**src/rtl/vin_spiadc_responder_if.sv**
```systemverilog
// Command/response stream between a modular-ADC sequencer (master) and the SPI ADC responder (slave).
interface vin_spiadc_responder_if;
    logic        command_valid;
    logic [4:0]  command_channel;
    logic        command_startofpacket;
    logic        command_endofpacket;
    logic        command_ready;
    logic        response_valid;
    logic [4:0]  response_channel;
    logic [11:0] response_data;
    logic        response_startofpacket;
    logic        response_endofpacket;

    modport master (
        output command_valid, command_channel, command_startofpacket, command_endofpacket,
        input  command_ready,
        input  response_valid, response_channel, response_data,
        input  response_startofpacket, response_endofpacket
    );

    modport slave (
        input  command_valid, command_channel, command_startofpacket, command_endofpacket,
        output command_ready,
        output response_valid, response_channel, response_data,
        output response_startofpacket, response_endofpacket
    );
endinterface

```
**src/rtl/vin_spiadc_responder.sv**
```systemverilog
// Modular-ADC responder backed by an MCP3208-class SPI ADC (mode 0, 19-clock frame).
// Define VIN_SPIADC_DIFF_EN to also accept channels 17..16+NUM_CHANNELS as pseudo-differential.
module vin_spiadc_responder #(
    parameter int unsigned CLK_DIV      = 8,
    parameter int unsigned NUM_CHANNELS = 8
) (
    input  logic                         clk,
    input  logic                         reset,
    vin_spiadc_responder_if.slave        stream,
    output logic                         spi_cs,
    output logic                         spi_clk,
    output logic                         spi_mosi,
    input  logic                         spi_miso
);

    typedef enum logic [2:0] {
        IDLE,
        CS_SETUP,
        SHIFT,
        CS_HOLD,
        RESPOND
    } state_t;

    state_t      state, state_d;
    logic [7:0]  div_cnt;
    logic        div_done;
    logic        phase;
    logic [4:0]  bit_cnt;
    logic [11:0] shreg;
    logic [4:0]  ch_q;
    logic        sop_q, eop_q, sgl_q;
    logic [2:0]  addr_q;
    logic        accept;
    logic        cmd_se, cmd_diff, cmd_ok;

    assign div_done = (div_cnt == 8'(CLK_DIV - 1));

    assign cmd_se = (stream.command_channel >= 5'd1) &&
                    (stream.command_channel <= 5'(NUM_CHANNELS));
`ifdef VIN_SPIADC_DIFF_EN
    assign cmd_diff = (stream.command_channel >= 5'd17) &&
                      (stream.command_channel <= 5'(16 + NUM_CHANNELS));
`else
    assign cmd_diff = 1'b0;
`endif
    assign cmd_ok = cmd_se || cmd_diff;

    always_ff @(posedge clk) begin
        if (reset) state <= IDLE;
        else       state <= state_d;
    end

    always_comb begin
        state_d              = state;
        accept               = 1'b0;
        stream.command_ready = 1'b0;
        stream.response_valid = 1'b0;
        spi_cs               = 1'b1;
        spi_clk              = 1'b0;
        spi_mosi             = 1'b0;
        unique case (state)
            IDLE: begin
                stream.command_ready = !reset;
                accept = stream.command_valid && !reset;
                if (accept) state_d = cmd_ok ? CS_SETUP : RESPOND;
            end
            CS_SETUP: begin
                spi_cs = 1'b0;
                if (div_done) state_d = SHIFT;
            end
            SHIFT: begin
                spi_cs  = 1'b0;
                spi_clk = phase;
                // Header bits are indexed by SPI cycle, which only advances on the falling half.
                case (bit_cnt)
                    5'd1:    spi_mosi = 1'b1;
                    5'd2:    spi_mosi = sgl_q;
                    5'd3:    spi_mosi = addr_q[2];
                    5'd4:    spi_mosi = addr_q[1];
                    5'd5:    spi_mosi = addr_q[0];
                    default: spi_mosi = 1'b0;
                endcase
                if (div_done && phase && (bit_cnt == 5'd19)) state_d = CS_HOLD;
            end
            CS_HOLD: begin
                if (div_done) state_d = RESPOND;
            end
            RESPOND: begin
                stream.response_valid = 1'b1;
                state_d = IDLE;
            end
            default: state_d = IDLE;
        endcase
    end

    always_ff @(posedge clk) begin
        if (reset) begin
            div_cnt                       <= '0;
            phase                         <= 1'b0;
            bit_cnt                       <= '0;
            shreg                         <= '0;
            ch_q                          <= '0;
            sop_q                         <= 1'b0;
            eop_q                         <= 1'b0;
            sgl_q                         <= 1'b1;
            addr_q                        <= '0;
            stream.response_channel       <= '0;
            stream.response_data          <= '0;
            stream.response_startofpacket <= 1'b0;
            stream.response_endofpacket   <= 1'b0;
        end else begin
            if (div_done || (state != state_d) || (state == IDLE)) div_cnt <= '0;
            else                                                   div_cnt <= div_cnt + 8'd1;

            if (state == CS_SETUP) begin
                phase   <= 1'b0;
                bit_cnt <= 5'd1;
            end else if ((state == SHIFT) && div_done) begin
                if (!phase) begin
                    phase <= 1'b1;
                    if (bit_cnt >= 5'd8) shreg <= {shreg[10:0], spi_miso};
                end else begin
                    phase   <= 1'b0;
                    bit_cnt <= bit_cnt + 5'd1;
                end
            end

            // Channel 17 and channel 1 share low bits, so one subtract serves both modes.
            if (accept) begin
                ch_q   <= stream.command_channel;
                sop_q  <= stream.command_startofpacket;
                eop_q  <= stream.command_endofpacket;
                sgl_q  <= !cmd_diff;
                addr_q <= stream.command_channel[2:0] - 3'd1;
                shreg  <= '0;
            end

            if ((state_d == RESPOND) && (state != RESPOND)) begin
                if (state == IDLE) begin
                    stream.response_channel       <= stream.command_channel;
                    stream.response_data          <= '0;
                    stream.response_startofpacket <= stream.command_startofpacket;
                    stream.response_endofpacket   <= stream.command_endofpacket;
                end else begin
                    stream.response_channel       <= ch_q;
                    stream.response_data          <= shreg;
                    stream.response_startofpacket <= sop_q;
                    stream.response_endofpacket   <= eop_q;
                end
            end
        end
    end

endmodule

```
**src/flat_wrapper.sv**
```systemverilog
// flat-port wrapper written by rule: the top's interface ports become plain ports
module vin_spiadc_responder_flat 
#(
    parameter int unsigned CLK_DIV      = 8,
    parameter int unsigned NUM_CHANNELS = 8
)
  (clk, reset, spi_cs, spi_clk, spi_mosi, spi_miso, stream_command_valid, stream_command_channel, stream_command_startofpacket, stream_command_endofpacket, stream_command_ready, stream_response_valid, stream_response_channel, stream_response_data, stream_response_startofpacket, stream_response_endofpacket);
  vin_spiadc_responder_if stream_i ();
  input  logic clk;
  input  logic reset;
  output logic spi_cs;
  output logic spi_clk;
  output logic spi_mosi;
  input  logic spi_miso;
  input wire logic [$bits(stream_i.command_valid)-1:0] stream_command_valid;
  input wire logic [$bits(stream_i.command_channel)-1:0] stream_command_channel;
  input wire logic [$bits(stream_i.command_startofpacket)-1:0] stream_command_startofpacket;
  input wire logic [$bits(stream_i.command_endofpacket)-1:0] stream_command_endofpacket;
  output wire logic [$bits(stream_i.command_ready)-1:0] stream_command_ready;
  output wire logic [$bits(stream_i.response_valid)-1:0] stream_response_valid;
  output wire logic [$bits(stream_i.response_channel)-1:0] stream_response_channel;
  output wire logic [$bits(stream_i.response_data)-1:0] stream_response_data;
  output wire logic [$bits(stream_i.response_startofpacket)-1:0] stream_response_startofpacket;
  output wire logic [$bits(stream_i.response_endofpacket)-1:0] stream_response_endofpacket;
  assign stream_i.command_valid = stream_command_valid;
  assign stream_i.command_channel = stream_command_channel;
  assign stream_i.command_startofpacket = stream_command_startofpacket;
  assign stream_i.command_endofpacket = stream_command_endofpacket;
  assign stream_command_ready = stream_i.command_ready;
  assign stream_response_valid = stream_i.response_valid;
  assign stream_response_channel = stream_i.response_channel;
  assign stream_response_data = stream_i.response_data;
  assign stream_response_startofpacket = stream_i.response_startofpacket;
  assign stream_response_endofpacket = stream_i.response_endofpacket;
  vin_spiadc_responder #(.CLK_DIV(CLK_DIV), .NUM_CHANNELS(NUM_CHANNELS)) u_core (.clk(clk), .reset(reset), .stream(stream_i), .spi_cs(spi_cs), .spi_clk(spi_clk), .spi_mosi(spi_mosi), .spi_miso(spi_miso));
endmodule
```
**config.mk**
```make
export PLATFORM = ihp-sg13g2
export DESIGN_NAME = vin_spiadc_responder_flat
export DESIGN_NICKNAME = d
export VERILOG_FILES = /design/src/rtl/vin_spiadc_responder_if.sv /design/src/rtl/vin_spiadc_responder.sv /design/src/flat_wrapper.sv
export SDC_FILE = /design/constraint.sdc
export NUM_CORES = 1
export LEC_CHECK = 0
export ABC_AREA = 1
export BUFFER_PORTS_ARGS = -buffer_cell sg13g2_buf_2
export CAP_MARGIN = 20
export CORE_UTILIZATION = 45
export DETAILED_ROUTE_END_ITERATION = 12
export PLACE_DENSITY_LB_ADDON = 0.12
export SLEW_MARGIN = 20
export SYNTH_ARGS = -nofsm -noshare
export SYNTH_HDL_FRONTEND = slang
export SYNTH_SLANG_ARGS = --single-unit
```
**constraint.sdc**
```tcl
create_clock -name clk -period 1.5 [get_ports clk]
set_clock_uncertainty 0.05 [all_clocks]
set_input_delay 0.075 -clock clk [delete_from_list [all_inputs] [get_ports clk]]
set_output_delay 0.075 -clock clk [all_outputs]
set_load 0.05 [all_outputs]
```
After elaboration in Yosys (flattened, before gate mapping). Cells that the tools add are included. Widths: inputs -> output; s select.

Mux-type cells: 21. Bitwise logic cells: 2. Eq/ne operators: 14. Order comparisons: 3. Reduce and logical (&&, ||, !) cells: 20. Add/subtract/negate cells: 3.

Operators by type and width (count): $mux 3 (5); $mux 1 (12); $mux 12 (1); $pmux 3 s4 (1); $eq 5x2->1 const B (2); $eq 5x3->1 const B (2); $reduce_or 2->1 (5); $add 8x1->8 const B (1); $eq 8x3->1 const B (1); $eq 3x2->1 const B (2); $eq 3x3->1 const B (2); $logic_and 1x1->1 (6); $add 5x1->5 const B (1); $eq 5x1->1 const B (1); $eq 5x5->1 const B (1); $ge 5x1->1 const B (1); $ge 5x4->1 const B (1); $le 5x4->1 const B (1); $mux 5 (1); $pmux 1 s4 (1); $reduce_and 2->1 (2); $reduce_and 4->1 (1); $reduce_bool 2->1 (2); $eq 3x1->1 const B (1); 7 further kinds (9).

Register bits: 58. Output and inout bits: 24. Logic and storage cells: 77. Input port bits: 11.

Logic depth before layout (Yosys ltp). Gate-level depths: netlist (run 1).

Word-level depth: 9. Depth in mapped cells: 10. Mapped depth without buffers: 10.

Worst setup path after synthesis (run 1). OpenSTA, ideal clock, no wires.

Path type: reg2reg. Start: register u_core.state[1]. End: register u_core.state[0]. Data arrival time: 1.313 ns. Period minus slack after synthesis: 1.485 ns. Library setup time: 0.122 ns. Stages on the path, launching flop included: 10. Path buffers: 0. Data required time: 1.328 ns. Setup slack: 0.015 ns. Path through: dfrbpq_1 > inv_1 > nor2_1 > nand2_2 > nor2_1 > nor2b_1 > nand2_1 > inv_1 > nand2_1 > a21oi_1.

Cells in the longest elaborated chain, start to end: 2. Elaborated cells on any way between the ends: 5. Those cells by class: eq/ne (3); mux (1); reduce/logical (1).

RTL lines: start: declaration (RTL line vin_spiadc_responder.sv:24) `state_t state, state_d;`; start signal: assignment (RTL line vin_spiadc_responder.sv:50) `else state <= state_d;`; $eq 3x2->1 (tied with other cells) (RTL line vin_spiadc_responder.sv:61) `unique case (state)`; $pmux 3 s4 (*) (RTL line vin_spiadc_responder.sv:61).

Mark *: on every way between the ends. The rest lies on a longest branch, timed or not. A chain may end at the register's enable or synchronous reset.

Worst setup path after layout (run 1).
Start: register u_core.div_cnt[0]. End: register u_core.stream.response_channel[2] (netlist name).

Cells in the longest elaborated chain, start to end: 7. Elaborated cells on any way between the ends: 9. Those cells by class: eq/ne (2); mux (4); reduce/logical (3).

RTL lines: start: declaration (RTL line vin_spiadc_responder.sv:25) `logic [7:0] div_cnt;`; start signal: assignment (RTL line vin_spiadc_responder.sv:113) `else div_cnt <= div_cnt + 8'd1;`; $eq 8x3->1 (*) (RTL line vin_spiadc_responder.sv:36) `assign div_done = (div_cnt == 8'(CLK_DIV - 1));`; $logic_and 1x1->1 (2 in series) (RTL line vin_spiadc_responder.sv:83) `if (div_done && phase && (bit_cnt == 5'd19)) state_d = CS_HOLD;`; $mux 3 (RTL line vin_spiadc_responder.sv:83); $pmux 3 s4 (*) (RTL line vin_spiadc_responder.sv:61); $eq 3x3->1 (*) (RTL line vin_spiadc_responder.sv:138) `if ((state_d == RESPOND) && (state != RESPOND)) begin`; $logic_and 1x1->1 (*) (RTL line vin_spiadc_responder.sv:138).

Marked as above.

==> flow_summary.json, run 1 <==
{
  "seq_area_mm2": 0.00284,
  "first_pass_iters": 4,
  "metal2_usage_pct": 17.4,
  "synthCells": 384,
  "n_antenna_cell": 0,
  "routabilityCongestion": 0.465,
  "coreArea_mm2": 0.0116,
  "violations": "max-fanout violations",
  "drv_fanout": 1,
  "first_global_vias": 2693,
  "postLayoutCoreUtil_pct": 59.3,
  "yosysUniqueCellTypes": 22,
  "holdCritStartpoint": "stream_command_valid",
  "min_period_ns": 1.39,
  "layout_commonest_cell": "nand2_1",
  "die_w_um": 145,
  "clock_sinks": 58,
  "leakage_nw": 324,
  "final_cell_mix": "nand2_1, dfrbpq_1, tiehi, inv_1, nand3_1",
  "r2r_setup_slack_ns": 0.11,
  "critPathKind": "reg -> reg",
  "whs_endpoint": "u_core.state[2]",
  "postPlaceCellArea_mm2": 0.00623,
  "worstPathRequired_ns": 1.66,
  "syn_avg_cell_area_um2": 14.1,
  "startpoint": "u_core.div_cnt[0]",
  "reg2regPathDepth": 9,
  "area_delta_synth_final_pct": 26.5,
  "top_usage_layer": "Metal2",
  "yosysWarnings": 1,
  "initial_utilization_pct": 46.9,
  "cts_buffers": 17,
  "pin_count": 35,
  "fin_hold_ws_ns": 0.0684,
  "maxSlewHeadroom_pct": 91.6,
  "path_clk_slew_ns": 0.03,
  "use_metal3_pct": 10.2,
  "wl_per_cell_um": 18.3,
  "multi_input_area_mm2": 0.00219,
  "port-buffer-count": 34,
  "hold_path.class": "in -> reg",
  "slew_violations": 0,
  "placed_cells": 485,
  "setup_viol": 0,
  "final_cells": 521,
  "cts_tree": "built",
  "clockBufferDepth": 2,
  "seq_area_frac_synth_pct": 52.3,
  "cp-end-kind": "flip-flop",
  "clock_latency_ns": 0.33,
  "wirelength_mm": 9.53,
  "grt_max_degree": 17,
  "fin_crit_sh_pct": 92.4,
  "setup_tns_ns": 0,
  "antenna_found_initial": 0,
  "hold-path-cell-count": 5,
  "die_area_mm2": 0.0210,
  "cp_max_fo": 7,
  "grtUsageTotal_pct": 6.70,
  "crit_arrival_ns": 1.54,
  "pre_cts_slack_ns": 0.0784,
  "rows": 28,
  "ant_nets": 0,
  "worstSetupStartpointType": "flip-flop",
  "htree_levels": 4,
  "num-nets-final": 528,
  "worst_pin_slew_ns": 0.209,
  "reg2reg_from": "u_core.div_cnt[0]",
  "hold_viol": 0,
  "grt_pass1_wl_mm": 16.1,
  "status": "finished, violations left",
  "clockRootBuffer": "buf_4",
  "overflow": 0,
  "postLayoutCellArea_mm2": 0.00687,
  "finalPower_mw": 3.77,
  "max_freq_ghz": 0.721,
  "drcViolationCount": 0,
  "nFillCells": 658,
  "vdd_drop_max_uv": 17200,
  "taps": 0,
  "die_h_um": 145,
  "drive_gt1_share_pct": 12.7,
  "netlist_area_mm2": 0.00543,
  "grt_use_metal4_pct": 0.0873,
  "ys_seq_elements": 58,
  "rsz0062_at_grt": "false",
  "viasPerCell": 5.04,
  "vias": 2628,
  "final_critical_path_setup_slack_ns": 0.114,
  "drt-initial-drc-count": 104,
  "power_density_mw_per_mm2": 549,
  "drv_cap": 0,
  "hpwl_mm": 7.46,
  "r2r-end": "u_core.stream.response_channel[2]"
}
==> layout make-up <==
type | count | share of cell area [%]
clock buffer | 17 | 5.70
sequential | 58 | 41.4
tie | 58 | 6.13
multi-input combinational | 258 | 31.9
clock inverter | 6 | 0.475
timing repair buffer | 72 | 10.3
inverter | 52 | 4.15
==> Yosys cell counts <==
cell      number  area share, %
o21ai_1       10            1.7
nor2_2         2           0.40
tiehi          1           0.13
inv_1         51            5.1
buf_1         14            1.9
xnor2_1        3           0.80
nor3_2         1           0.30
dfrbpq_1      58             52
nor2b_1       21            3.5
a21oi_1       35            5.8
nor3_1        15            2.5
inv_2          1           0.13
nand2_1       86             11
xor2_1         1           0.27
nand3_1       43            7.2
nor2_1        29            3.9
nand2_2        5            1.0
buf_2          1           0.17
nand2b_1       1           0.17
nand3b_1       2           0.47
nand4_1        3           0.60
and2_1         1           0.17
==> registers in the layout, summed over array words and instances, names as in the netlist <==
signal and flops:
u_core.stream.response_startofpacket 1, u_core.state 3, u_core.stream.response_data 12, u_core.div_cnt 8, u_core.sop_q 1, u_core.stream.response_endofpacket 1
u_core.bit_cnt 5, u_core.stream.response_channel 5, u_core.shreg 12, u_core.eop_q 1, u_core.phase 1, u_core.addr_q 3
u_core.ch_q 5
==> cells by family (layout without fill, tap and decap cells) <==
family | count (synthesis) | in the layout | share of synthesized area, %
AND/OR/NAND/NOR | 209 | 209 | 31.7
flip-flops | 58 | 58 | 52.3
AO/OA/AOI/OAI | 45 | 45 | 7.52
XOR/XNOR | 4 | 4 | 1.07
other | 1 | 58 | 0.134
buffers and inverters | 67 | 147 | 7.28
==> worst max-delay path, stage by stage, from the launching register on <==
cell and delay, ns:
dfrbpq_1 0.19, nand2_1 0.09, nor3_1 0.19, nand4_1 0.15, buf_2 0.12, buf_1 0.13
buf_1 0.16, nand3_1 0.07, nand2_1 0.05, nor2b_1 0.06
==> power by group <==
group	internal (mW)	total [mW]	switching, mW
clock network	0.813	1.27	0.455
registers	2.17	2.19	0.0204
logic	0.112	0.313	0.201
total	3.10	3.77	0.677
==> metal layers <==
metal	part of all wire, %	up-vias	wire (um)
Metal4	1.7	0	165
Metal2	56	1117	5340
Metal3	42	36	4020
Metal1	-	1475	-
Metal5	0	-	0
==> worst max path at each step <==
stage / end / depth (start not counted) / slack (ns)
2_1_floorplan: u_core.state[0] / 9 / 0.01
3_3_place_gp: u_core.state[0] / 9 / 0.13
3_5_place_dp: u_core.stream.response_channel[2] / 8 / 0.08
4_1_cts: u_core.stream.response_channel[2] / 8 / 0.06
5_1_grt: u_core.ch_q[0] / 8 / 0.006
6_report: u_core.stream.response_channel[2] / 9 / 0.11
==> timing repair <==
action | 4_1_cts | 5_1_grt
endpoints found under the setup margin | 0 | 15
hold endpoints to repair | 15 | 0
resized for setup | 0 | 2
setup buffers | 0 | 1
hold buffers | 12 | 0
Note: power is estimated with default switching activity, not from simulation.
==> run 2, diff against run 1 <==
- ABC_CLOCK_PERIOD_IN_PS: not set -> 1500
- HOLD_SLACK_MARGIN: not set -> 0.12
==> run 2 against run 1 <==
The flow still finishes with violations (max-fanout violations). Sequential share of layout area down 0.62 points. Critical path type is now in -> reg. Via count increased by 1.4%. Worst setup slack worse by 0.058 ns. Cell area grew 1.5%. Total power up 0.15%. Hold slack better by 0.15 ns.
==> flow_summary.json, run 2 (synthesis gave the netlist of run 1 again) <==
{
  "metal2_usage_pct": 17.6,
  "num-nets-final": 536,
  "cp-end-kind": "flip-flop",
  "final_cell_mix": "nand2_1, dfrbpq_1, tiehi, inv_1, nand3_1",
  "first_pass_iters": 4,
  "drive_gt1_share_pct": 13.2,
  "intPower_mw": 3.10,
  "pre_cts_slack_ns": 0.0784,
  "grt_pass1_wl_mm": 16.2,
  "wl_per_cell_um": 18.2,
  "cp_max_fo": 8,
  "worstSetupStartpointType": "input port",
  "port-buffer-count": 34,
  "leakage_nw": 319,
  "top_regs": "u_core.shreg x12, u_core.stream.response_data x12, u_core.div_cnt x8",
  "max_freq_ghz": 0.692,
  "routabilityCongestion": 0.465,
  "first_global_vias": 2715,
  "use_metal3_pct": 10.2,
  "cts_buffers": 17,
  "clock_latency_ns": 0.33,
  "netSwitchingPower_mw": 0.677,
  "critPathSlowestCell": "dlygate4sd3_1",
  "comb_power_share_pct": 8.5,
  "grt_max_degree": 17,
  "crit_arrival_ns": 1.60,
  "rows": 28,
  "setup_tns_ns": 0,
  "violations": "max-fanout violations",
  "worstPathRequired_ns": 1.66,
  "ant_nets": 0,
  "seqPwrFrac_pct": 58.0,
  "drt-initial-drc-count": 140,
  "overflow": 0,
  "hold-path-cell-count": 1,
  "rsz0062_at_grt": "true",
  "worst_pin_slew_ns": 0.201,
  "path_clk_slew_ns": 0.03,
  "p_clk_share_pct": 33.5,
  "vdd_drop_max_uv": 17200,
  "viasPerCell": 5.04,
  "clockRootBuffer": "buf_4",
  "initial_utilization_pct": 46.9,
  "drv_fanout": 1,
  "setup_viol": 0,
  "postLayoutCoreUtil_pct": 60.2,
  "crit_chain": "dlygate4sd3_1 -> buf_2 -> inv_1 -> buf_1 -> buf_2 -> nand3_1 -> o21ai_1 -> dlygate4sd3_1",
  "grt_use_metal4_pct": 0.0873,
  "clockBufferDepth": 2,
  "pin_count": 35,
  "htree_levels": 4,
  "critPathKind": "in -> reg",
  "wirelength_mm": 9.64,
  "top_usage_layer": "Metal2",
  "netSwitchingFraction_pct": 17.9,
  "taps": 0,
  "die_area_mm2": 0.0210,
  "path_delay_family": "buffers and inverters",
  "layout_commonest_cell": "nand2_1",
  "n_antenna_cell": 0,
  "hold_viol": 0,
  "vias": 2665,
  "final_critical_path_setup_slack_ns": 0.0554,
  "reg2regPathDepth": 8,
  "power_density_mw_per_mm2": 542,
  "path_buf_inv": 6,
  "area_delta_synth_final_pct": 28.5,
  "die_h_um": 145,
  "grtUsageTotal_pct": 6.75,
  "finalPower_mw": 3.78,
  "maxSlewHeadroom_pct": 92.0,
  "hold_path.class": "reg -> reg",
  "fin_crit_sh_pct": 96.3,
  "hpwl_mm": 7.46,
  "drcViolationCount": 0,
  "cts_tree": "built",
  "cp_slowest_stage_delay_ns": 0.38,
  "coreArea_mm2": 0.0116,
  "clock_sinks": 58,
  "cp.depth": 8,
  "antenna_found_initial": 0,
  "drv_cap": 0,
  "min_period_ns": 1.44,
  "status": "finished, violations left",
  "die_w_um": 145,
  "slew_violations": 0
}
## run 2: cell count changes in the layout (fill, tap and decap cells not counted), sizes merged
cell         before  now
buf              77   81
dlygate4sd3      12   16
## run 2: metrics by stage
step / cell area [um2] / std cells / hold WS [ns]
after global placement: 6230 / 485 / 0.210
after CTS: 6920 / 524 / 0.225
final: 6980 / 529 / 0.221
after floorplan: 5840 / 441 / 0.0777
after detailed placement: 6230 / 485 / 0.215
after global routing: 6980 / 529 / 0.239
## run 2: path summary, 6_finish.rpt
path | start | endpoint | slack [ns]
max reg2reg | u_core.div_cnt[0] | u_core.shreg[0] | 0.06
max | reset | u_core.sop_q | 0.06
min | u_core.div_cnt[0] | u_core.div_cnt[0] | 0.22
min reg2reg | u_core.div_cnt[0] | u_core.div_cnt[0] | 0.22
## run 2: what timing repair did
| item | in CTS | in global routing |
|---|---|---|
| endpoints found under the setup margin | 0 | 17 |
| resized for setup | 0 | 5 |
| hold buffers | 16 | 0 |
| setup buffers | 0 | 5 |
| hold endpoints to repair | 28 | 0 |
## run 2: metal layers
layer / wire length, um / up-vias
Metal5: 0 / -
Metal4: 219 / 0
Metal3: 4070 / 41
Metal2: 5360 / 1134
Metal1: - / 1490
## run 2: layout make-up
cell class                      count  area, um2
Fill cell                         647       4610
Sequential cell                    58       2840
Multi-Input combinational cell    258       2200
Timing Repair Buffer               80        804
Tie cell                           58        421
Clock buffer                       17        392
Inverter                           52        285
Clock inverter                      6       32.7
## run 2: worst reg2reg max path, stage delays in order, from the launching register on
cell and delay [ns]:
dfrbpq_1 0.19, nand2_1 0.11, nor2_2 0.09, inv_1 0.09, nor3_2 0.12, buf_2 0.11, nand3_1 0.07, a21oi_1 0.09
dlygate4sd3_1 0.39
## run 2: power by group through the flow
stage                     Combinational, mW  Clock, mW  Sequential [mW]
after global placement                0.290          0             2.21
after floorplan                       0.151          0             2.26
after global routing                  0.354       1.38             2.20
after detailed placement              0.294          0             2.21
final                                 0.320       1.27             2.19
after CTS                             0.320       1.30             2.19
